**config.mk**
```make
export PLATFORM = asap7
export DESIGN_NAME = regfile_ecall_unit
export DESIGN_NICKNAME = d
export VERILOG_FILES = /design/src/rtl/regfile_ecall_unit.sv
export SDC_FILE = /design/constraint.sdc
export NUM_CORES = 2
export LEC_CHECK = 0
export BUFFER_PORTS_ARGS = -buffer_cell BUFx2_ASAP7_75t_R
export CAP_MARGIN = 15
export CELL_PAD_IN_SITES_DETAIL_PLACEMENT = 0
export CELL_PAD_IN_SITES_GLOBAL_PLACEMENT = 1
export CORE_MARGIN = 0.75
export CORE_UTILIZATION = 33
export CORNER = WC
export CTS_BUF_LIST = BUFx8_ASAP7_75t_R BUFx16f_ASAP7_75t_R
export CTS_CLUSTER_SIZE = 16
export DETAILED_ROUTE_END_ITERATION = 12
export PLACE_DENSITY = 0.58
export SETUP_SLACK_MARGIN = 50.0
export SLEW_MARGIN = 20
export SYNTH_ARGS = -nofsm -noshare
export SYNTH_HDL_FRONTEND = slang
export SYNTH_SLANG_ARGS = --single-unit
```
**constraint.sdc**
```tcl
# times in ps, capacitances in fF
create_clock -name clk -period 730 [get_ports clk]
set_clock_uncertainty 10 [all_clocks]
set_input_delay 36.5 -clock clk [delete_from_list [all_inputs] [get_ports clk]]
set_output_delay 36.5 -clock clk [all_outputs]
set_load 3 [all_outputs]
```
**src/rtl/regfile_ecall_unit.sv**
```systemverilog
// ----------------------------------------------------------------------------
// regfile_ecall_unit
//   Integer register file for the single-cycle RISC-V core. It has two
//   combinational read ports and one synchronous write port. It also contains
//   the environment-call service engine. That engine performs print, read,
//   exit and PC-change services through valid/ready handshakes to the I/O
//   block, and it stalls the core while a service is outstanding.
//
// Ports
//   clk, reset                 clock; synchronous active-high reset
//   ecall                      current instruction is ECALL
//   rs1, rs2 / read_data1,2    combinational read ports (x0 reads 0)
//   rd, write_data, reg_write  write port (x0 writes discarded)
//   io_in_data/valid/ready     input word handshake (engine is the sink)
//   io_out_data/valid/ready    output word handshake (engine is the source)
//   stall                      core holds PC and suppresses commit
//   halted                     program has exited (sticky until reset)
//   pc_change                  one-cycle PC redirect request
//   led_out                    [7] input just received, [0] halted
// ----------------------------------------------------------------------------

// One read port. Forwarding is only applied for writes that the engine
// actually accepts, so a write issued in an ecall cycle is never visible.
module regfile_ecall_rdport #(
    parameter int XLEN   = 32,
    parameter int AW     = 5,
    parameter int BYPASS = 1
) (
    input  logic [AW-1:0]   addr,
    input  logic [XLEN-1:0] reg_data,
    input  logic            wr_en,
    input  logic [AW-1:0]   wr_addr,
    input  logic [XLEN-1:0] wr_data,
    output logic [XLEN-1:0] data
);
    logic fwd;

    // wr_en already excludes rd==0.
    assign fwd  = (BYPASS != 0) && wr_en && (wr_addr == addr);
    assign data = (addr == '0) ? '0 : (fwd ? wr_data : reg_data);
endmodule

module regfile_ecall_unit #(
    parameter int XLEN   = 32,
    parameter int AW     = 5,
    parameter int BYPASS = 1,
    parameter int A0_IDX = 10,
    parameter int A7_IDX = 17
) (
    input  logic            clk,
    input  logic            reset,
    input  logic            ecall,
    input  logic [AW-1:0]   rs1,
    input  logic [AW-1:0]   rs2,
    input  logic [AW-1:0]   rd,
    input  logic [XLEN-1:0] write_data,
    input  logic            reg_write,
    output logic [XLEN-1:0] read_data1,
    output logic [XLEN-1:0] read_data2,
    input  logic [XLEN-1:0] io_in_data,
    input  logic            io_in_valid,
    output logic            io_in_ready,
    output logic [XLEN-1:0] io_out_data,
    output logic            io_out_valid,
    input  logic            io_out_ready,
    output logic            stall,
    output logic            halted,
    output logic            pc_change,
    output logic [7:0]      led_out
);
    localparam int NREG = 2 ** AW;
    localparam int NRP  = 2;

    localparam logic [AW-1:0]   A0_ADDR = AW'(A0_IDX);
    localparam logic [AW-1:0]   A7_ADDR = AW'(A7_IDX);

    localparam logic [XLEN-1:0] SVC_PRINT = XLEN'(1);
    localparam logic [XLEN-1:0] SVC_READ  = XLEN'(5);
    localparam logic [XLEN-1:0] SVC_EXIT  = XLEN'(10);
    localparam logic [XLEN-1:0] SVC_PCCH  = XLEN'(11);

    typedef enum logic [2:0] {
        IDLE,
        OUT_WAIT,
        IN_WAIT,
        DONE,
        HALT
    } state_t;

    state_t state_q, state_d;

    logic [XLEN-1:0] regs [NREG];

    logic [XLEN-1:0] out_data_q, out_data_d;
    logic            out_valid_q, out_valid_d;
    logic            in_ready_q, in_ready_d;
    logic            halted_q, halted_d;
    logic            pc_change_q, pc_change_d;
    logic            led7_q, led7_d;

    logic            wr_ok;       // state allows a normal register write
    logic            a0_load;     // input service completes this edge
    logic            wr_accept;
    logic [XLEN-1:0] a7_val;

    // The service code is decoded from the architectural a7. Forwarding is
    // not needed here because writes are ignored in any ecall cycle.
    assign a7_val    = regs[A7_ADDR];
    assign wr_accept = wr_ok && reg_write && (rd != '0);

    // ------------------------------------------------------------------
    // Read ports
    // ------------------------------------------------------------------
    logic [NRP-1:0][AW-1:0]   rp_addr;
    logic [NRP-1:0][XLEN-1:0] rp_data;

    assign rp_addr = {rs2, rs1};

    for (genvar g = 0; g < NRP; g++) begin : g_rp
        regfile_ecall_rdport #(
            .XLEN   (XLEN),
            .AW     (AW),
            .BYPASS (BYPASS)
        ) u_rp (
            .addr     (rp_addr[g]),
            .reg_data (regs[rp_addr[g]]),
            .wr_en    (wr_accept),
            .wr_addr  (rd),
            .wr_data  (write_data),
            .data     (rp_data[g])
        );
    end

    assign read_data1 = rp_data[0];
    assign read_data2 = rp_data[1];

    // ------------------------------------------------------------------
    // Service FSM: next state, next registered outputs, stall
    // ------------------------------------------------------------------
    always_comb begin
        state_d     = state_q;
        out_data_d  = out_data_q;
        out_valid_d = out_valid_q;
        in_ready_d  = in_ready_q;
        halted_d    = halted_q;
        pc_change_d = 1'b0;
        led7_d      = led7_q;
        stall       = 1'b0;
        wr_ok       = 1'b0;
        a0_load     = 1'b0;

        unique case (state_q)
            IDLE: begin
                if (ecall) begin
                    unique case (a7_val)
                        SVC_PRINT: begin
                            out_data_d  = regs[A0_ADDR];
                            out_valid_d = 1'b1;
                            stall       = 1'b1;
                            state_d     = OUT_WAIT;
                        end
                        SVC_READ: begin
                            in_ready_d = 1'b1;
                            stall      = 1'b1;
                            state_d    = IN_WAIT;
                        end
                        SVC_EXIT: begin
                            halted_d = 1'b1;
                            stall    = 1'b1;
                            state_d  = HALT;
                        end
                        SVC_PCCH: pc_change_d = 1'b1;
                        default: ;
                    endcase
                end else begin
                    wr_ok = 1'b1;
                end
            end
            OUT_WAIT: begin
                stall = 1'b1;
                if (out_valid_q && io_out_ready) begin
                    out_valid_d = 1'b0;
                    state_d     = DONE;
                end
            end
            IN_WAIT: begin
                stall = 1'b1;
                if (io_in_valid) begin
                    a0_load    = 1'b1;
                    in_ready_d = 1'b0;
                    led7_d     = 1'b1;
                    state_d    = DONE;
                end
            end
            DONE: begin
                // The core retires the ECALL here, so a new ecall is not decoded.
                wr_ok   = 1'b1;
                led7_d  = 1'b0;
                state_d = IDLE;
            end
            HALT: stall = 1'b1;
            default: state_d = IDLE;
        endcase
    end

    // ------------------------------------------------------------------
    // State and output registers
    // ------------------------------------------------------------------
    always_ff @(posedge clk) begin
        if (reset) begin
            state_q     <= IDLE;
            out_data_q  <= '0;
            out_valid_q <= 1'b0;
            in_ready_q  <= 1'b0;
            halted_q    <= 1'b0;
            pc_change_q <= 1'b0;
            led7_q      <= 1'b0;
        end else begin
            state_q     <= state_d;
            out_data_q  <= out_data_d;
            out_valid_q <= out_valid_d;
            in_ready_q  <= in_ready_d;
            halted_q    <= halted_d;
            pc_change_q <= pc_change_d;
            led7_q      <= led7_d;
        end
    end

    // ------------------------------------------------------------------
    // Register array
    // ------------------------------------------------------------------
    always_ff @(posedge clk) begin
        if (reset) begin
            for (int i = 0; i < NREG; i++) regs[i] <= '0;
        end else if (wr_accept) begin
            regs[rd] <= write_data;
        end else if (a0_load && (A0_ADDR != '0)) begin
            regs[A0_ADDR] <= io_in_data;
        end
    end

    assign io_out_data  = out_data_q;
    assign io_out_valid = out_valid_q;
    assign io_in_ready  = in_ready_q;
    assign halted       = halted_q;
    assign pc_change    = pc_change_q;
    assign led_out      = {led7_q, 6'b000000, halted_q};
endmodule

```
==> flow_summary.json <==
{
  "gp_congestion": 0.589,
  "fp.dieArea_um2": 2950,
  "cts_buffers": 75,
  "place_hpwl_um": 22400,
  "finalSetupViolCount": 0,
  "worstMarginPinSlew_ps": 279,
  "crit_type": "in -> out",
  "fin_nets": 7622,
  "start_util_pct": 33.1,
  "critPathMaxFanout": 46,
  "p_leak_nw": 14300,
  "synthTopCellsByArea": "DFFHQNx1 33%, OA21x2 14%, OAI21x1 12%",
  "max_slew_margin_pct": 12.7,
  "grt_pass1_vias": 61700,
  "ys_warn_count": 1,
  "wl_m4_um": 3740,
  "cts_tree": "done",
  "syn_area_um2": 921,
  "wl_m2_um": 13600,
  "powerDensity_nw_per_um2": 3160,
  "clock.fmax_mhz": 1420,
  "min_period_ps": 704,
  "period_share_pct": 96.5,
  "synthesis.instances": 7603,
  "dr.pass1.iters": 5,
  "wl_m3_um": 16400,
  "cp_slowest_stage_delay_ps": 75,
  "status": "finished clean",
  "ioPinCount": 194,
  "maxCapViolCount": 0,
  "holdPathStages": 3,
  "coreArea_um2": 2780,
  "port_buffers": 187,
  "slew_violations": 0,
  "critPathSlowestCell": "OA211x2",
  "die_h_um": 54.3,
  "drive_gt1_share_pct": 40.3,
  "insertion_delay_ps": 135,
  "peakVddDrop_mv": 1.98,
  "clk_pin_slew_ps": 20,
  "critPathLaunchType": "input pin",
  "final_antenna_net_count": 0,
  "p_total_mw": 3.07,
  "ys_ff_latch": 1032,
  "avgSynthCellArea_um2": 0.121,
  "drt_wl_total_um": 34500,
  "grt_pass1_wl_um": 46100,
  "synth_top_cell_by_area": "DFFHQNx1",
  "drt-initial-drc-count": 1825,
  "clock-sinks": 1032,
  "synthDistinctLibCells": 37,
  "arrival_ps": 658,
  "drc": 0,
  "rsz0062_at_grt": "yes",
  "clock_path_buffers": 3,
  "yosysSeqAreaShare_pct": 32.7,
  "ff2ff_path_depth": 10,
  "dr_total_vias": 76400,
  "gr-total-overflow": 0,
  "track_usage_pct": 13.4,
  "yosys.area.top_type_share_pct": 32.7,
  "routedWlPerCell_um": 4.24,
  "viasPerCell": 9.39,
  "area_growth_syn_to_layout_pct": 5.38,
  "grt_max_degree": 77,
  "cts_max_level": 3,
  "root_buffer": "BUFx16f",
  "final-hold-violation-count": 0,
  "critical_path.cell_chain": "BUFx8, INVx13, BUFx6f, OA211x2, OR3x1, AO33x2, OR4x1, OA211x2, BUFx6f",
  "die_x_um": 54.3,
  "critPathCaptureType": "primary output",
  "n_antenna_cell": 0,
  "core.rowCount": 195,
  "hold_class": "in -> reg",
  "fin_setup_tns_ps": 0,
  "worstPathRequired_ps": 684
}
[routing by layer]
metal / vias up / GRT usage (%) / part of all wire (%)
M3: 5074 / 27.0 / 47
M7: - / 0 / 0
M2: 44500 / 31.9 / 39
M1: 26300 / - / -
M4: 498 / 4.10 / 11
M5: 8 / 2.08 / 2.4
M6: 0 / 0 / 0.020
[cell type report]
cell class	instances	area (um^2)
repair buffers	736	68.6
tie cells	6	0.262
clock inverters	10	1.75
inverters	647	28.8
clock buffers	80	25.2
flip-flops and latches	1032	301
well taps	587	17.1
multi-input cells	5039	528
fillers	13400	1810
[synth_stat cells]
master       n
AND3x2       1
AO21x1     287
BUFx2      853
BUFx4f       1
AO221x1    119
BUFx6f       1
OA211x2    809
AOI21x1     37
AO33x2      24
OR5x1        2
XNOR2x2     10
NAND2x2     10
OA33x2      19
MAJx2        1
OAI21x1    957
NOR2x1     127
OA21x2    1232
AO31x2       7
OA22x2       6
AOI211x1     2
INVx2        1
AOI22x1     32
OR2x2       41
NAND2x1    907
BUFx3       29
AND4x1      11
OR3x1      315
AND5x1       7
INVx1      646
AND2x2      25
AND5x2       1
OR4x1        2
XOR2x2       1
TIELOx1      1
AO32x1      11
DFFHQNx1  1032
AND3x1      36
[critical path, delay by kind of cell]
kind | cells | cell delay (ps)
compound gates | 3 | 201
buf+inv | 4 | 204
simple gates | 2 | 111
[cell usage in the layout, fill, tap and decap left out, types with 11 or more instances in the layout]
| cell type | n |
|---|---|
| OA21x2 | 1232 |
| DFFHQNx1 | 1030 |
| OAI21x1 | 957 |
| NAND2x1 | 907 |
| OA211x2 | 809 |
| INVx1 | 637 |
| BUFx2 | 469 |
| OR3x1 | 315 |
| AO21x1 | 287 |
| AO221x1 | 119 |
| NOR2x1 | 112 |
| BUFx6f | 92 |
| BUFx3 | 90 |
| BUFx16f | 85 |
| BUFx5 | 55 |
| OR2x2 | 41 |
| AOI21x1 | 37 |
| AND3x1 | 36 |
| AOI22x1 | 32 |
| AO33x2 | 24 |
| AND2x2 | 23 |
| OA33x2 | 19 |
| NOR2x2 | 15 |
| AND4x1 | 11 |
[cell families after synthesis]
kind of cell	Yosys count	share of synthesized area, %
other cells	1	0.00475
fa+ha+maj	1	0.0142
xor+xnor	11	0.192
flops	1032	32.7
simple gates	1485	14.2
compound gates	3542	42.7
buf+inv	1531	10.1
[metrics by stage]
stage	setup WS (ps)	instance area, um^2	hold WS, ps	util (%)	cells
3_5_place_dp	33.6	922	72.0	33.2	7843
6_report	25.7	970	22.7	34.9	8137
2_1_floorplan	211	921	39.2	-	7608
5_1_grt	31.4	970	13.9	34.9	8137
4_1_cts	30.9	964	0.301	34.7	8116
3_3_place_gp	30.5	921	71.9	33.1	7838
[state kept, by name (all words and copies together), names as in the netlist]
register,cells
io_out_valid,1
pc_change,1
halted,1
regs,992
state_q,3
io_in_ready,1
led7_q,1
io_out_data,32
[what timing repair did]
action / in CTS / in global routing
pin swaps: 18 / 5
hold buffers: 162 / 0
endpoints found under the setup margin: 65 / 49
gates resized for setup: 50 / 54
hold endpoints to repair: 288 / 0
setup buffers: 20 / 5
gates cloned: 1 / 4
[final timing paths]
kind	start	end	slack, ps
min	write_data[22]	regs[11][22]	23
min reg2reg	halted	halted	71
max	rs2[1]	read_data2[2]	26
max reg2reg	state_q[0]	regs[26][20]	75
[power by group]
part / total [mW] / switching, mW / internal, mW / leakage, nW
logic: 0.585 / 0.335 / 0.239 / 11100
registers: 1.39 / 0.0218 / 1.36 / 2610
clock network: 1.10 / 0.515 / 0.583 / 575
total: 3.07 / 0.872 / 2.18 / 14300
Note: power is estimated with default switching activity, not from simulation.
